$ cat src/rtl/accumulator_ext.sv
// Parametrised CPU accumulator: arithmetic with carry/borrow flags, rotates,
// BCD adjust and a multi-cycle rotate-by-N with a busy/done handshake.
module accumulator_ext #(
   parameter int WIDTH  = 4,
   parameter bit BCD_EN = 1'b1
) (
   input  logic             clock,
   input  logic             reset,
   input  logic             select,
   input  logic [WIDTH-1:0] data_in,
   input  logic [3:0]       opcode,
   output logic [WIDTH-1:0] out,
   output logic             carry,
   output logic             borrow,
   output logic             busy,
   output logic             done
);

   localparam int CW     = $clog2(WIDTH) + 1;
   localparam bit DAA_ON = BCD_EN && (WIDTH == 4);

   typedef enum logic [3:0] {
      OP_NOP   = 4'd0,  OP_WRITE = 4'd1,  OP_INC  = 4'd2,  OP_DEC  = 4'd3,
      OP_ROTL  = 4'd4,  OP_ROTR  = 4'd5,  OP_ADD  = 4'd6,  OP_SUB  = 4'd7,
      OP_RAL   = 4'd8,  OP_RAR   = 4'd9,  OP_CLC  = 4'd10, OP_STC  = 4'd11,
      OP_DAA   = 4'd12, OP_ROTN  = 4'd13, OP_CLR  = 4'd14, OP_RSVD = 4'd15
   } opcode_e;

   typedef enum logic {IDLE, ROT} state_e;

   state_e           state_q, state_d;
   logic [WIDTH-1:0] acc_q, acc_d;
   logic             carry_q, carry_d;
   logic             borrow_q, borrow_d;
   logic             done_q, done_d;
   logic [CW-1:0]    count_q, count_d;

   logic [WIDTH:0]   incSum, addSum, subRhs, daaSum;
   logic [WIDTH-1:0] subDiff, rotLeft;
   logic [CW-1:0]    rotCount;
   logic             daaNeeded;

   always_comb begin
      incSum    = {1'b0, acc_q} + (WIDTH+1)'(1);
      addSum    = {1'b0, acc_q} + {1'b0, data_in} + (WIDTH+1)'(carry_q);
      subRhs    = {1'b0, data_in} + (WIDTH+1)'(borrow_q);
      subDiff   = acc_q - data_in - WIDTH'(borrow_q);
      daaSum    = {1'b0, acc_q} + (WIDTH+1)'(6);
      daaNeeded = (32'(acc_q) > 32'd9) || carry_q;
      rotLeft   = {acc_q[WIDTH-2:0], acc_q[WIDTH-1]};
      rotCount  = CW'(32'(data_in) % WIDTH);
   end

   // Next-state logic: decoder opcodes are only honoured while idle and selected;
   // an in-flight ROTN rotates once per edge and ignores the decoder entirely.
   always_comb begin
      state_d  = state_q;
      acc_d    = acc_q;
      carry_d  = carry_q;
      borrow_d = borrow_q;
      count_d  = count_q;
      done_d   = 1'b0;
      case (state_q)
         IDLE: begin
            if (select) begin
               case (opcode)
                  OP_WRITE: acc_d = data_in;
                  OP_INC: begin
                     acc_d   = incSum[WIDTH-1:0];
                     carry_d = incSum[WIDTH];
                  end
                  OP_DEC: begin
                     acc_d    = acc_q - WIDTH'(1);
                     borrow_d = (acc_q == '0);
                  end
                  OP_ROTL: acc_d = rotLeft;
                  OP_ROTR: acc_d = {acc_q[0], acc_q[WIDTH-1:1]};
                  OP_ADD: begin
                     acc_d   = addSum[WIDTH-1:0];
                     carry_d = addSum[WIDTH];
                  end
                  OP_SUB: begin
                     acc_d    = subDiff;
                     borrow_d = ({1'b0, acc_q} < subRhs);
                  end
                  OP_RAL: begin
                     acc_d   = {acc_q[WIDTH-2:0], carry_q};
                     carry_d = acc_q[WIDTH-1];
                  end
                  OP_RAR: begin
                     acc_d   = {carry_q, acc_q[WIDTH-1:1]};
                     carry_d = acc_q[0];
                  end
                  OP_CLC: begin
                     carry_d  = 1'b0;
                     borrow_d = 1'b0;
                  end
                  OP_STC: carry_d = 1'b1;
                  OP_DAA: begin
                     if (DAA_ON && daaNeeded) begin
                        acc_d = daaSum[WIDTH-1:0];
                        if (daaSum[WIDTH]) carry_d = 1'b1;
                     end
                  end
                  OP_ROTN: begin
                     if (rotCount == '0) begin
                        done_d = 1'b1;
                     end else begin
                        state_d = ROT;
                        count_d = rotCount;
                     end
                  end
                  OP_CLR: begin
                     acc_d    = '0;
                     carry_d  = 1'b0;
                     borrow_d = 1'b0;
                  end
                  default: ;
               endcase
            end
         end
         ROT: begin
            acc_d   = rotLeft;
            count_d = count_q - CW'(1);
            if (count_q == CW'(1)) begin
               state_d = IDLE;
               done_d  = 1'b1;
            end
         end
         default: state_d = IDLE;
      endcase
   end

   always_ff @(posedge clock or posedge reset) begin
      if (reset) begin
         state_q  <= IDLE;
         acc_q    <= '0;
         carry_q  <= 1'b0;
         borrow_q <= 1'b0;
         done_q   <= 1'b0;
         count_q  <= '0;
      end else begin
         state_q  <= state_d;
         acc_q    <= acc_d;
         carry_q  <= carry_d;
         borrow_q <= borrow_d;
         done_q   <= done_d;
         count_q  <= count_d;
      end
   end

   assign out    = select ? acc_q : '0;
   assign carry  = carry_q;
   assign borrow = borrow_q;
   assign busy   = (state_q == ROT);
   assign done   = done_q;

endmodule

$ cat config.mk
export PLATFORM = asap7
export DESIGN_NAME = accumulator_ext
export DESIGN_NICKNAME = d
export VERILOG_FILES = /design/src/rtl/accumulator_ext.sv
export SDC_FILE = /design/constraint.sdc
export NUM_CORES = 1
export LEC_CHECK = 0
export ABC_AREA = 1
export ABC_CLOCK_PERIOD_IN_PS = 250
export CAP_MARGIN = 20
export CELL_PAD_IN_SITES_DETAIL_PLACEMENT = 0
export CELL_PAD_IN_SITES_GLOBAL_PLACEMENT = 1
export CORE_ASPECT_RATIO = 2
export CORE_MARGIN = 1
export CORE_UTILIZATION = 50
export CORNER = BC
export CTS_CLUSTER_DIAMETER = 15
export DETAILED_ROUTE_END_ITERATION = 8
export DONT_BUFFER_PORTS = 1
export HOLD_SLACK_MARGIN = 6.0
export PLACE_DENSITY_LB_ADDON = 0.08
export SYNTH_ARGS = -nofsm -noshare
export SYNTH_HDL_FRONTEND = slang
export SYNTH_SLANG_ARGS = --single-unit
$ cat constraint.sdc
# times in ps, capacitances in fF
create_clock -name clock -period 250 [get_ports clock]
set_input_delay 25 -clock clock [delete_from_list [all_inputs] [get_ports clock]]
set_output_delay 25 -clock clock [all_outputs]
set_load 0.5 [all_outputs]
==> run_summary.xml, run 1 <==
<?xml version="1.0" encoding="UTF-8"?>
<metrics>
  <group name="synthesis">
    <metric name="yosysTopAreaCell" unit="">DFFASRHQNx1</metric>
    <metric name="yosysWarnings" unit="">1</metric>
    <metric name="post_synth_inst_count" unit="">227</metric>
    <metric name="register_bit_count_reported_by_yosys" unit="">11</metric>
    <metric name="syn_area" unit="um^2">26.03</metric>
    <metric name="yosysTopAreaCellShare" unit="%">16.02</metric>
    <metric name="avgSynthCellArea" unit="um^2">0.1146</metric>
    <metric name="synth_sequential_area_ratio" unit="%">16.02</metric>
    <metric name="synthDistinctLibCells" unit="">29</metric>
    <metric name="synth.top_cells.by_area" unit="">DFFASRHQNx1, NOR2x1, NAND2x1</metric>
  </group>
  <group name="timing">
    <metric name="timing_hold_violations_final" unit="">0</metric>
    <metric name="max_slew_margin" unit="%">68.84</metric>
    <metric name="finalCriticalPeriod" unit="ps">234.4</metric>
    <metric name="finalCritPeriodShare" unit="%">93.77</metric>
    <metric name="worst_clock_skew" unit="ps">2.327</metric>
    <metric name="slew_violations" unit="">0</metric>
    <metric name="achievable_clock_frequency" unit="GHz">4.266</metric>
    <metric name="setup_viol" unit="">0</metric>
    <metric name="unrepaired_setup_endpoints_after_global_routing" unit="">no</metric>
    <metric name="tns" unit="ps">0</metric>
    <metric name="worst_hold_slack" unit="ps">6.553</metric>
    <metric name="worst-slew-pin-transition" unit="ps">99.72</metric>
  </group>
  <group name="drt">
    <metric name="via_density" unit="">6.016</metric>
    <metric name="routedWlPerCell" unit="um">1.923</metric>
    <metric name="initialDrtViolationCount" unit="">32</metric>
    <metric name="m2_length" unit="um">165</metric>
    <metric name="number_of_optimization_iterations_in_the_first_detailed_route_pass" unit="">3</metric>
    <metric name="finalWirelength" unit="um">602</metric>
    <metric name="ant_nets" unit="">0</metric>
    <metric name="wl_m4" unit="um">43</metric>
    <metric name="vias" unit="">1883</metric>
    <metric name="route.m3.wl" unit="um">364</metric>
    <metric name="route.detailed.drc" unit="">0</metric>
  </group>
  <group name="setup_path">
    <metric name="setup.worst_path.class" unit="">reg -&gt; reg</metric>
    <metric name="worst_setup_path_end_kind" unit="">flip-flop</metric>
    <metric name="reg2reg_path_depth" unit="">10</metric>
    <metric name="crit_slowest_cell" unit="">DFFASRHQNx1</metric>
    <metric name="worst_ep_arrival_time" unit="ps">254</metric>
    <metric name="cells_along_the_critical_path" unit="">INVx1 -&gt; FAx1 -&gt; FAx1 -&gt; AOI21x1 -&gt; NOR2x1 -&gt; NOR2x1 -&gt; OAI21x1 -&gt; NAND3x1 -&gt; NOR3x1 -&gt; OAI21x1</metric>
    <metric name="cp.required" unit="ps">270</metric>
    <metric name="cp.buffers_inverters" unit="">1</metric>
    <metric name="cpPeakStageDelay" unit="ps">50</metric>
    <metric name="crit-reg2reg-launch" unit="">borrow</metric>
    <metric name="critical_path_peak_fanout" unit="">4</metric>
    <metric name="reg2reg_setup_slack" unit="ps">16</metric>
    <metric name="start_kind" unit="">flip-flop</metric>
    <metric name="crit-reg2reg-capture" unit="">acc_q[3]</metric>
    <metric name="worst_path_dominant_cell_family" unit="">adder cells</metric>
  </group>
  <group name="worst_hold_path">
    <metric name="worstHoldPathType" unit="">in -&gt; async</metric>
  </group>
  <group name="final_layout">
    <metric name="area_growth" unit="%">9.637</metric>
    <metric name="mostFrequentLayoutCells" unit="">NOR2x1, NAND2x1, INVx1</metric>
    <metric name="n_antenna_cell" unit="">0</metric>
    <metric name="drive_gt1_share" unit="%">28.87</metric>
    <metric name="finalNetCount" unit="">255</metric>
    <metric name="layout_commonest_cell" unit="">NOR2x1</metric>
  </group>
  <group name="power">
    <metric name="power.static_leakage" unit="nW">16.06</metric>
    <metric name="worst_ir_drop_vdd" unit="V">0.01010</metric>
    <metric name="powerDensity" unit="nW/um^2">25960</metric>
  </group>
  <group name="floorplanning">
    <metric name="die_width" unit="um">7.101</metric>
    <metric name="floorplan.initialDensity" unit="%">51.87</metric>
    <metric name="fp-row-count" unit="">37</metric>
    <metric name="die-area" unit="um^2">86.65</metric>
    <metric name="die_height" unit="um">12.20</metric>
    <metric name="placeableCoreArea" unit="um^2">50.17</metric>
    <metric name="io_pins" unit="">19</metric>
  </group>
  <group name="cts">
    <metric name="cts_made_buffers" unit="">3</metric>
    <metric name="post_cts_resize_count" unit="">0</metric>
    <metric name="cts-htree-levels" unit="">1</metric>
    <metric name="tritoncts" unit="">built</metric>
    <metric name="later_pin_clock_latency_in_the_skew_report" unit="ps">31</metric>
    <metric name="cts.sink_count" unit="">11</metric>
    <metric name="clock_path_buffers" unit="">2</metric>
    <metric name="cts.clk_slew.worst_paths" unit="ps">18</metric>
    <metric name="root_buffer" unit="">BUFx2</metric>
    <metric name="post_cts_repair_timing_setup_buffer_count" unit="">0</metric>
  </group>
  <group name="placement">
    <metric name="place.gp.congestion" unit="">0.5867</metric>
    <metric name="detailed_place_hpwl" unit="um">513.3</metric>
    <metric name="port_buffers" unit="">0</metric>
  </group>
  <group name="global_route">
    <metric name="grt_pass1_wl" unit="um">939</metric>
    <metric name="grt_max_degree" unit="">14</metric>
    <metric name="grt-ovfl-total" unit="">0</metric>
    <metric name="first_global_vias" unit="">1869</metric>
    <metric name="grt_use_total" unit="%">8.842</metric>
  </group>
  <group name="job">
    <metric name="cap_viol_max_count" unit="">0</metric>
  </group>
  <group name="status">
    <metric name="status" unit="">finished, final reports clean</metric>
  </group>
</metrics>
[power breakdown]
part           internal [mW]  switching (mW)  total [mW]
combinational          0.225           0.318       0.544
sequential             0.105          0.0458       0.151
clock                 0.0212          0.0249      0.0461
total                  0.352           0.389       0.741
[state kept, by name (all words and copies together) (netlist names)]
signal,flops
carry,1
acc_q,4
done,1
count_q,3
borrow,1
busy,1
[routing by layer]
layer	part of all wire [%]	global-route usage (%)
M7	0	0
M6	0	0
M5	4.8	3.951
M4	7.1	1.693
M3	60	22.02
M2	27	14.24
[cell families (layout without fill, tap and decap cells)]
logic type | count (synthesis) | in the layout | synth area share (%)
xor gates and xnor gates | 6 | 6 | 3.697
other | 1 | 11 | 0.1681
DFF | 11 | 11 | 16.02
adders and majority gates | 4 | 4 | 3.137
and+or+nand+nor | 106 | 106 | 41.62
buffers and inverters | 37 | 39 | 9.132
AOI/OAI and AO/OA | 62 | 62 | 26.22
[synthesized netlist by cell type]
cell	n
NOR3x1	5
OR2x2	1
AOI22x1	3
AND3x1	5
NOR2x1	33
OAI21x1	18
FAx1	4
OR4x1	3
INVx3	3
XOR2x2	2
OA22x2	1
BUFx3	5
XNOR2x2	4
AOI221x1	1
INVx1	19
DFFASRHQNx1	11
NAND2x2	5
NAND3x1	7
BUFx2	1
AOI21x1	11
TIEHIx1	1
BUFx4f	2
BUFx6f	2
OA21x2	14
INVx2	5
NOR2x2	6
NAND2x1	25
AND2x2	16
AO21x1	14
[worst max path at each step]
| stage | slack [ps] | cells past startpoint | end | start |
|---|---|---|---|---|
| floorplan | 18 | 10 | acc_q[3] | acc_q[1] |
| global placement | 18 | 10 | acc_q[3] | borrow |
| detailed placement | 16 | 10 | acc_q[3] | borrow |
| CTS | 14 | 10 | acc_q[3] | borrow |
| global route | 7 | 10 | acc_q[3] | borrow |
| finish | 16 | 10 | acc_q[3] | borrow |
[final cells by class]
class                      instances  area, um^2
inverter                          27       1.341
sequential                        11       4.170
fill                             308       21.64
tap                               74       2.158
tie                               11      0.4811
multi-input combinational        178       19.44
timing repair buffer               8      0.6561
clock buffer                       4      0.2916
[worst reg2reg max path, stage delays in order, from the launching register on]
cell and delay (ps):
DFFASRHQNx1 50, INVx1 22, FAx1 30, FAx1 32
AOI21x1 23, NOR2x1 12, NOR2x1 10, OAI21x1 9
NAND3x1 13, NOR3x1 12, OAI21x1 10
[metrics by stage]
step           power [mW]  setup WS (ps)  util (%)  cell area (um^2)  std cells
5_1_grt            0.7687          6.600     56.87             28.53        313
3_5_place_dp       0.6932          15.93     55.86             28.02        306
3_3_place_gp       0.6922          17.55     55.86             28.02        306
2_1_floorplan      0.6459          18.31         -             26.46        237
4_1_cts            0.7407          14.14     56.73             28.46        312
6_report           0.7406          15.58     56.87             28.53        313
[what timing repair did]
action / CTS / global route
setup endpoints to repair: 0 / 0
hold buffers: 2 / 1
endpoints found under the hold margin: 12 / 1
(Power assumes the default switching activity.)
==> run 2, diff against run 1 <==
Settings changed: HOLD_SLACK_MARGIN 6.0 to 8.0.
==> run 2 against run 1 <==
Effect of this change:
- sequential share of layout area shrank 0.074 points
- cell area is 0.51% higher
- global-route usage rose by 0.14 points
- wire length is 1.0% higher
- critical endpoint unchanged
- first-iteration DRC count rose by 59%
- sequential power is essentially flat
- clock skew barely moved
- register-to-register slack about the same
- maximum frequency up 0.12%
- clock-buffer cell count is the same
==> run_summary.xml, run 2 (synthesis results as in run 1) <==
<?xml version="1.0" encoding="UTF-8"?>
<metrics>
  <group name="status">
    <metric name="status" unit="">finished, final reports clean</metric>
  </group>
  <group name="final_layout">
    <metric name="mostFrequentLayoutCells" unit="">NOR2x1, NAND2x1, INVx1</metric>
    <metric name="final_util" unit="%">57.16</metric>
    <metric name="largest_register_ff_count" unit="">4</metric>
    <metric name="area_growth" unit="%">10.20</metric>
    <metric name="final_area" unit="um^2">28.68</metric>
    <metric name="n_antenna_cell" unit="">0</metric>
    <metric name="finalNetCount" unit="">257</metric>
    <metric name="regMostFlops" unit="">acc_q</metric>
    <metric name="biggestRegsByFlops" unit="">acc_q (4), count_q (3)</metric>
    <metric name="layout_commonest_cell" unit="">NOR2x1</metric>
    <metric name="drive_gt1_share" unit="%">29.46</metric>
  </group>
  <group name="global_route">
    <metric name="first_global_vias" unit="">1890</metric>
    <metric name="grt_pass1_wl" unit="um">955</metric>
    <metric name="grt_use_total" unit="%">8.982</metric>
    <metric name="grt_max_degree" unit="">14</metric>
    <metric name="grt-ovfl-total" unit="">0</metric>
  </group>
  <group name="timing">
    <metric name="worst_clock_skew" unit="ps">2.335</metric>
    <metric name="slew_violations" unit="">0</metric>
    <metric name="worst-slew-pin-transition" unit="ps">100.1</metric>
    <metric name="finalCriticalPeriod" unit="ps">234.1</metric>
    <metric name="timing_hold_violations_final" unit="">0</metric>
    <metric name="achievable_clock_frequency" unit="GHz">4.271</metric>
    <metric name="setup_viol" unit="">0</metric>
    <metric name="worst_hold_slack" unit="ps">8.481</metric>
    <metric name="finalCritPeriodShare" unit="%">93.66</metric>
    <metric name="tns" unit="ps">0</metric>
    <metric name="unrepaired_setup_endpoints_after_global_routing" unit="">no</metric>
    <metric name="max_slew_margin" unit="%">68.73</metric>
  </group>
  <group name="worst_hold_path">
    <metric name="worstHoldPathType" unit="">in -&gt; reg</metric>
  </group>
  <group name="floorplanning">
    <metric name="die_width" unit="um">7.101</metric>
    <metric name="io_pins" unit="">19</metric>
    <metric name="die_height" unit="um">12.20</metric>
    <metric name="floorplan.initialDensity" unit="%">51.87</metric>
    <metric name="placeableCoreArea" unit="um^2">50.17</metric>
    <metric name="die-area" unit="um^2">86.65</metric>
    <metric name="fp-row-count" unit="">37</metric>
  </group>
  <group name="drt">
    <metric name="routedWlPerCell" unit="um">1.930</metric>
    <metric name="ant_nets" unit="">0</metric>
    <metric name="via_density" unit="">6.003</metric>
    <metric name="route.detailed.drc" unit="">0</metric>
    <metric name="vias" unit="">1891</metric>
    <metric name="initialDrtViolationCount" unit="">51</metric>
    <metric name="number_of_optimization_iterations_in_the_first_detailed_route_pass" unit="">4</metric>
    <metric name="finalWirelength" unit="um">608</metric>
  </group>
  <group name="cts">
    <metric name="later_pin_clock_latency_in_the_skew_report" unit="ps">31</metric>
    <metric name="cts.clk_slew.worst_paths" unit="ps">18</metric>
    <metric name="cts_made_buffers" unit="">3</metric>
    <metric name="root_buffer" unit="">BUFx2</metric>
    <metric name="cts.sink_count" unit="">11</metric>
    <metric name="clock_path_buffers" unit="">2</metric>
    <metric name="cts-htree-levels" unit="">1</metric>
    <metric name="tritoncts" unit="">built</metric>
  </group>
  <group name="setup_path">
    <metric name="crit_path_start" unit="">borrow</metric>
    <metric name="crit-reg2reg-capture" unit="">acc_q[3]</metric>
    <metric name="reg2reg_setup_slack" unit="ps">16</metric>
    <metric name="crit-reg2reg-launch" unit="">borrow</metric>
    <metric name="cp.required" unit="ps">270</metric>
    <metric name="reg2reg_path_depth" unit="">10</metric>
    <metric name="worst_ep_arrival_time" unit="ps">254</metric>
    <metric name="worst_setup_ep" unit="">acc_q[3]</metric>
    <metric name="critical_path_peak_fanout" unit="">4</metric>
    <metric name="setup.worst_path.class" unit="">reg -&gt; reg</metric>
    <metric name="worst_setup_path_end_kind" unit="">flip-flop</metric>
    <metric name="start_kind" unit="">flip-flop</metric>
  </group>
  <group name="power">
    <metric name="worst_ir_drop_vdd" unit="V">0.01010</metric>
    <metric name="finalPower" unit="mW">0.7426</metric>
    <metric name="power.static_leakage" unit="nW">16.14</metric>
    <metric name="powerDensity" unit="nW/um^2">25890</metric>
  </group>
  <group name="job">
    <metric name="cap_viol_max_count" unit="">0</metric>
  </group>
  <group name="placement">
    <metric name="postPlaceCellArea" unit="um^2">28.02</metric>
    <metric name="port_buffers" unit="">0</metric>
    <metric name="detailed_place_hpwl" unit="um">513.3</metric>
    <metric name="place.gp.congestion" unit="">0.5867</metric>
  </group>
</metrics>
run 2: changes by cell type in the layout (fill, tap and decap cells not counted):
cell   previous run  this run
BUFx2             7         9
run 2: area by class of cell:
class / count / area, um^2
Multi-Input combinational cell: 178 / 19.44
Tap cell: 74 / 2.158
Inverter: 27 / 1.341
Sequential cell: 11 / 4.170
Clock buffer: 4 / 0.2916
Tie cell: 11 / 0.4811
Fill cell: 308 / 21.49
Timing Repair Buffer: 10 / 0.8019
run 2: per-stage QoR:
stage,cells,worst slack [ps]
final,315,15.85
after global routing,315,6.614
after CTS,315,14.14
after detailed placement,306,15.93
after global placement,306,17.55
after floorplan,237,18.31
run 2: where the power goes:
part           total (mW)  internal [mW]  switching [mW]  leakage, nW
clock              0.0463         0.0212          0.0251        0.174
combinational       0.546          0.226           0.320         14.7
sequential          0.151          0.105          0.0459         1.26
total               0.743          0.352           0.390         16.1
run 2: worst min path at each step:
stage,slack [ps],end,depth (start not counted),from
6_report,8,count_q[1],3,data_in[1]
5_1_grt,8,acc_q[2],3,data_in[2]
4_1_cts,8,acc_q[1],3,data_in[1]
3_5_place_dp,30,count_q[1],2,data_in[1]
3_3_place_gp,29,count_q[1],2,data_in[1]
2_1_floorplan,25,acc_q[0],1,reset
run 2: what timing repair did:
action,in CTS,in global routing
hold buffers,5,0
endpoints found under the setup margin,0,0
endpoints found under the hold margin,14,0
setup buffers,0,0
gates resized for setup,0,0
run 2: worst max-delay path, stage by stage (launching register included):
cell and delay (ps):
DFFASRHQNx1 50, INVx1 22, FAx1 29, FAx1 32
AOI21x1 23, NOR2x1 12, NOR2x1 10, OAI21x1 9
NAND3x1 13, NOR3x1 11, OAI21x1 10
run 2: metal layers:
| metal | wire (um) | track usage (%) | share of wire (%) |
|---|---|---|---|
| M5 | 22 | 3.387 | 3.6 |
| M7 | 0 | 0 | 0 |
| M6 | 0 | 0 | 0 |
| M3 | 379 | 22.89 | 62 |
| M2 | 168 | 14.54 | 28 |
| M4 | 37 | 1.548 | 6.1 |
==> run 3, diff against run 2 <==
Settings changed: CORE_MARGIN 1 to 1.2, CORE_UTILIZATION 50 to 40.
==> run 3 against run 2 <==
Effect of this change:
- critical path depth stayed put
- clock skew decreased by 0.96 ps
- sequential share of layout area shrank 0.35 points
- first-iteration DRC count decreased by 63%
- via count down 1.7%
- wire length up 3.6%
- sequential cell count unchanged
==> run_summary.xml, run 3 (synthesis results as in run 1) <==
<?xml version="1.0" encoding="UTF-8"?>
<metrics>
  <group name="status">
    <metric name="status" unit="">finished, final reports clean</metric>
  </group>
  <group name="global_route">
    <metric name="grt_use_total" unit="%">7.252</metric>
    <metric name="grt-ovfl-total" unit="">0</metric>
    <metric name="grt_max_degree" unit="">14</metric>
    <metric name="grt_pass1_wl" unit="um">1002</metric>
    <metric name="first_global_vias" unit="">1835</metric>
  </group>
  <group name="floorplanning">
    <metric name="placeableCoreArea" unit="um^2">62.17</metric>
    <metric name="die_height" unit="um">13.81</metric>
    <metric name="die-area" unit="um^2">111.9</metric>
    <metric name="io_pins" unit="">19</metric>
    <metric name="fp-row-count" unit="">41</metric>
    <metric name="floorplan.initialDensity" unit="%">41.86</metric>
    <metric name="die_width" unit="um">8.103</metric>
  </group>
  <group name="timing">
    <metric name="achievable_clock_frequency" unit="GHz">4.371</metric>
    <metric name="worst_clock_skew" unit="ps">1.377</metric>
    <metric name="tns" unit="ps">0</metric>
    <metric name="setup_viol" unit="">0</metric>
    <metric name="max_slew_margin" unit="%">77.82</metric>
    <metric name="slew_violations" unit="">0</metric>
    <metric name="finalCriticalPeriod" unit="ps">228.8</metric>
    <metric name="unrepaired_setup_endpoints_after_global_routing" unit="">no</metric>
    <metric name="timing_hold_violations_final" unit="">0</metric>
    <metric name="worst-slew-pin-transition" unit="ps">70.99</metric>
    <metric name="finalCritPeriodShare" unit="%">91.51</metric>
  </group>
  <group name="drt">
    <metric name="ant_nets" unit="">0</metric>
    <metric name="route.detailed.drc" unit="">0</metric>
    <metric name="initialDrtViolationCount" unit="">19</metric>
    <metric name="finalWirelength" unit="um">630</metric>
    <metric name="routedWlPerCell" unit="um">1.921</metric>
    <metric name="m2_length" unit="um">182</metric>
    <metric name="wl_m4" unit="um">26</metric>
    <metric name="number_of_optimization_iterations_in_the_first_detailed_route_pass" unit="">2</metric>
    <metric name="route.m3.wl" unit="um">403</metric>
    <metric name="vias" unit="">1859</metric>
    <metric name="via_density" unit="">5.668</metric>
  </group>
  <group name="setup_path">
    <metric name="worst_ep_arrival_time" unit="ps">253</metric>
    <metric name="crit-reg2reg-capture" unit="">acc_q[3]</metric>
    <metric name="reg2reg_path_depth" unit="">10</metric>
    <metric name="start_kind" unit="">flip-flop</metric>
    <metric name="critical_path_peak_fanout" unit="">4</metric>
    <metric name="setup.worst_path.class" unit="">reg -&gt; reg</metric>
    <metric name="crit-reg2reg-launch" unit="">borrow</metric>
    <metric name="worst_setup_path_end_kind" unit="">flip-flop</metric>
    <metric name="reg2reg_setup_slack" unit="ps">21</metric>
    <metric name="cp.required" unit="ps">274</metric>
  </group>
  <group name="final_layout">
    <metric name="regMostFlops" unit="">acc_q</metric>
    <metric name="biggestRegsByFlops" unit="">acc_q (4), count_q (3)</metric>
    <metric name="n_antenna_cell" unit="">0</metric>
    <metric name="finalNetCount" unit="">262</metric>
    <metric name="mostFrequentLayoutCells" unit="">NOR2x1, NAND2x1, INVx1</metric>
    <metric name="area_growth" unit="%">12.89</metric>
    <metric name="layout_commonest_cell" unit="">NOR2x1</metric>
    <metric name="final.fill_count" unit="">387</metric>
    <metric name="final_util" unit="%">47.26</metric>
    <metric name="largest_register_ff_count" unit="">4</metric>
    <metric name="drive_gt1_share" unit="%">30.89</metric>
  </group>
  <group name="placement">
    <metric name="port_buffers" unit="">0</metric>
    <metric name="place.gp.congestion" unit="">0.4878</metric>
    <metric name="detailed_place_hpwl" unit="um">547.1</metric>
  </group>
  <group name="power">
    <metric name="clock_power_share" unit="%">7.6</metric>
    <metric name="internal-power" unit="mW">0.3674</metric>
    <metric name="powerDensity" unit="nW/um^2">25760</metric>
    <metric name="p_sw" unit="mW">0.3894</metric>
    <metric name="seqPwrFrac" unit="%">19.2</metric>
    <metric name="power.static_leakage" unit="nW">16.62</metric>
    <metric name="power.switching_fraction" unit="%">51.45</metric>
    <metric name="comb_power_share" unit="%">73.2</metric>
    <metric name="finalPower" unit="mW">0.7568</metric>
    <metric name="worst_ir_drop_vdd" unit="V">0.01059</metric>
  </group>
  <group name="worst_hold_path">
    <metric name="min_to" unit="">busy</metric>
    <metric name="holdCritStartpoint" unit="">data_in[0]</metric>
    <metric name="hold-path-cell-count" unit="">3</metric>
    <metric name="worstHoldPathType" unit="">in -&gt; reg</metric>
  </group>
  <group name="cts">
    <metric name="tritoncts" unit="">built</metric>
    <metric name="post_cts_resize_count" unit="">0</metric>
    <metric name="cts-htree-levels" unit="">1</metric>
    <metric name="clock_path_buffers" unit="">2</metric>
    <metric name="later_pin_clock_latency_in_the_skew_report" unit="ps">36</metric>
    <metric name="cts_made_buffers" unit="">3</metric>
    <metric name="ctsHoldBuffers" unit="">9</metric>
    <metric name="root_buffer" unit="">BUFx4</metric>
    <metric name="cts.clk_slew.worst_paths" unit="ps">12</metric>
    <metric name="post_cts_repair_timing_setup_buffer_count" unit="">0</metric>
    <metric name="cts.sink_count" unit="">11</metric>
  </group>
  <group name="job">
    <metric name="cap_viol_max_count" unit="">0</metric>
  </group>
</metrics>
run 3: cell types whose count changed in the layout (fill, tap and decap cells not counted), sizes merged:
cell  previous run  this run
BUF             14        19
run 3: power by group through the flow:
stage               Clock, mW  Sequential [mW]  Combinational [mW]
detailed placement          0            0.147               0.553
CTS                    0.0585            0.146               0.558
global placement            0            0.146               0.553
floorplan                   0            0.136               0.509
global route           0.0603            0.148               0.581
finish                 0.0575            0.145               0.554
run 3: metal layers:
layer / part of all wire (%) / track usage (%)
M7: 0 / 0
M6: 0 / 0
M5: 2.9 / 2.466
M4: 4.1 / 1.010
M3: 64 / 19.13
M2: 29 / 11.56
run 3: cell type report:
| class | count | area, um^2 | share of cell area (%) |
|---|---|---|---|
| multi-input combinational | 178 | 19.44 | 66.15 |
| sequential | 11 | 4.170 | 14.19 |
| tap | 82 | 2.391 | 8.139 |
| inverter | 27 | 1.341 | 4.566 |
| timing repair buffer | 15 | 1.181 | 4.020 |
| tie | 11 | 0.4811 | 1.638 |
| clock buffer | 4 | 0.3791 | 1.290 |
run 3: worst max-delay path by stage:
stage / start / end / slack [ps]
6_report: borrow / acc_q[3] / 21
5_1_grt: borrow / acc_q[3] / 9
4_1_cts: borrow / acc_q[3] / 20
3_5_place_dp: borrow / acc_q[3] / 21
3_3_place_gp: borrow / acc_q[3] / 24
2_1_floorplan: acc_q[1] / acc_q[3] / 18
run 3: through the flow:
step | instance area (um^2) | cells | setup WS (ps) | hold WS, ps
2_1_floorplan | 26.46 | 237 | 18.31 | 24.58
3_3_place_gp | 28.34 | 315 | 24.13 | 29.19
3_5_place_dp | 28.34 | 315 | 20.87 | 29.36
4_1_cts | 29.38 | 328 | 19.67 | 11.88
5_1_grt | 29.38 | 328 | 9.439 | 12.32
6_report | 29.38 | 328 | 21.22 | 12.91
run 3: critical path, cell delays in order (launching register included):
cell	delay (ps)
DFFASRHQNx1	48
INVx1	21
FAx1	28
FAx1	32
AOI21x1	22
NOR2x1	12
NOR2x1	10
OAI21x1	9
NAND3x1	12
NOR3x1	11
OAI21x1	10
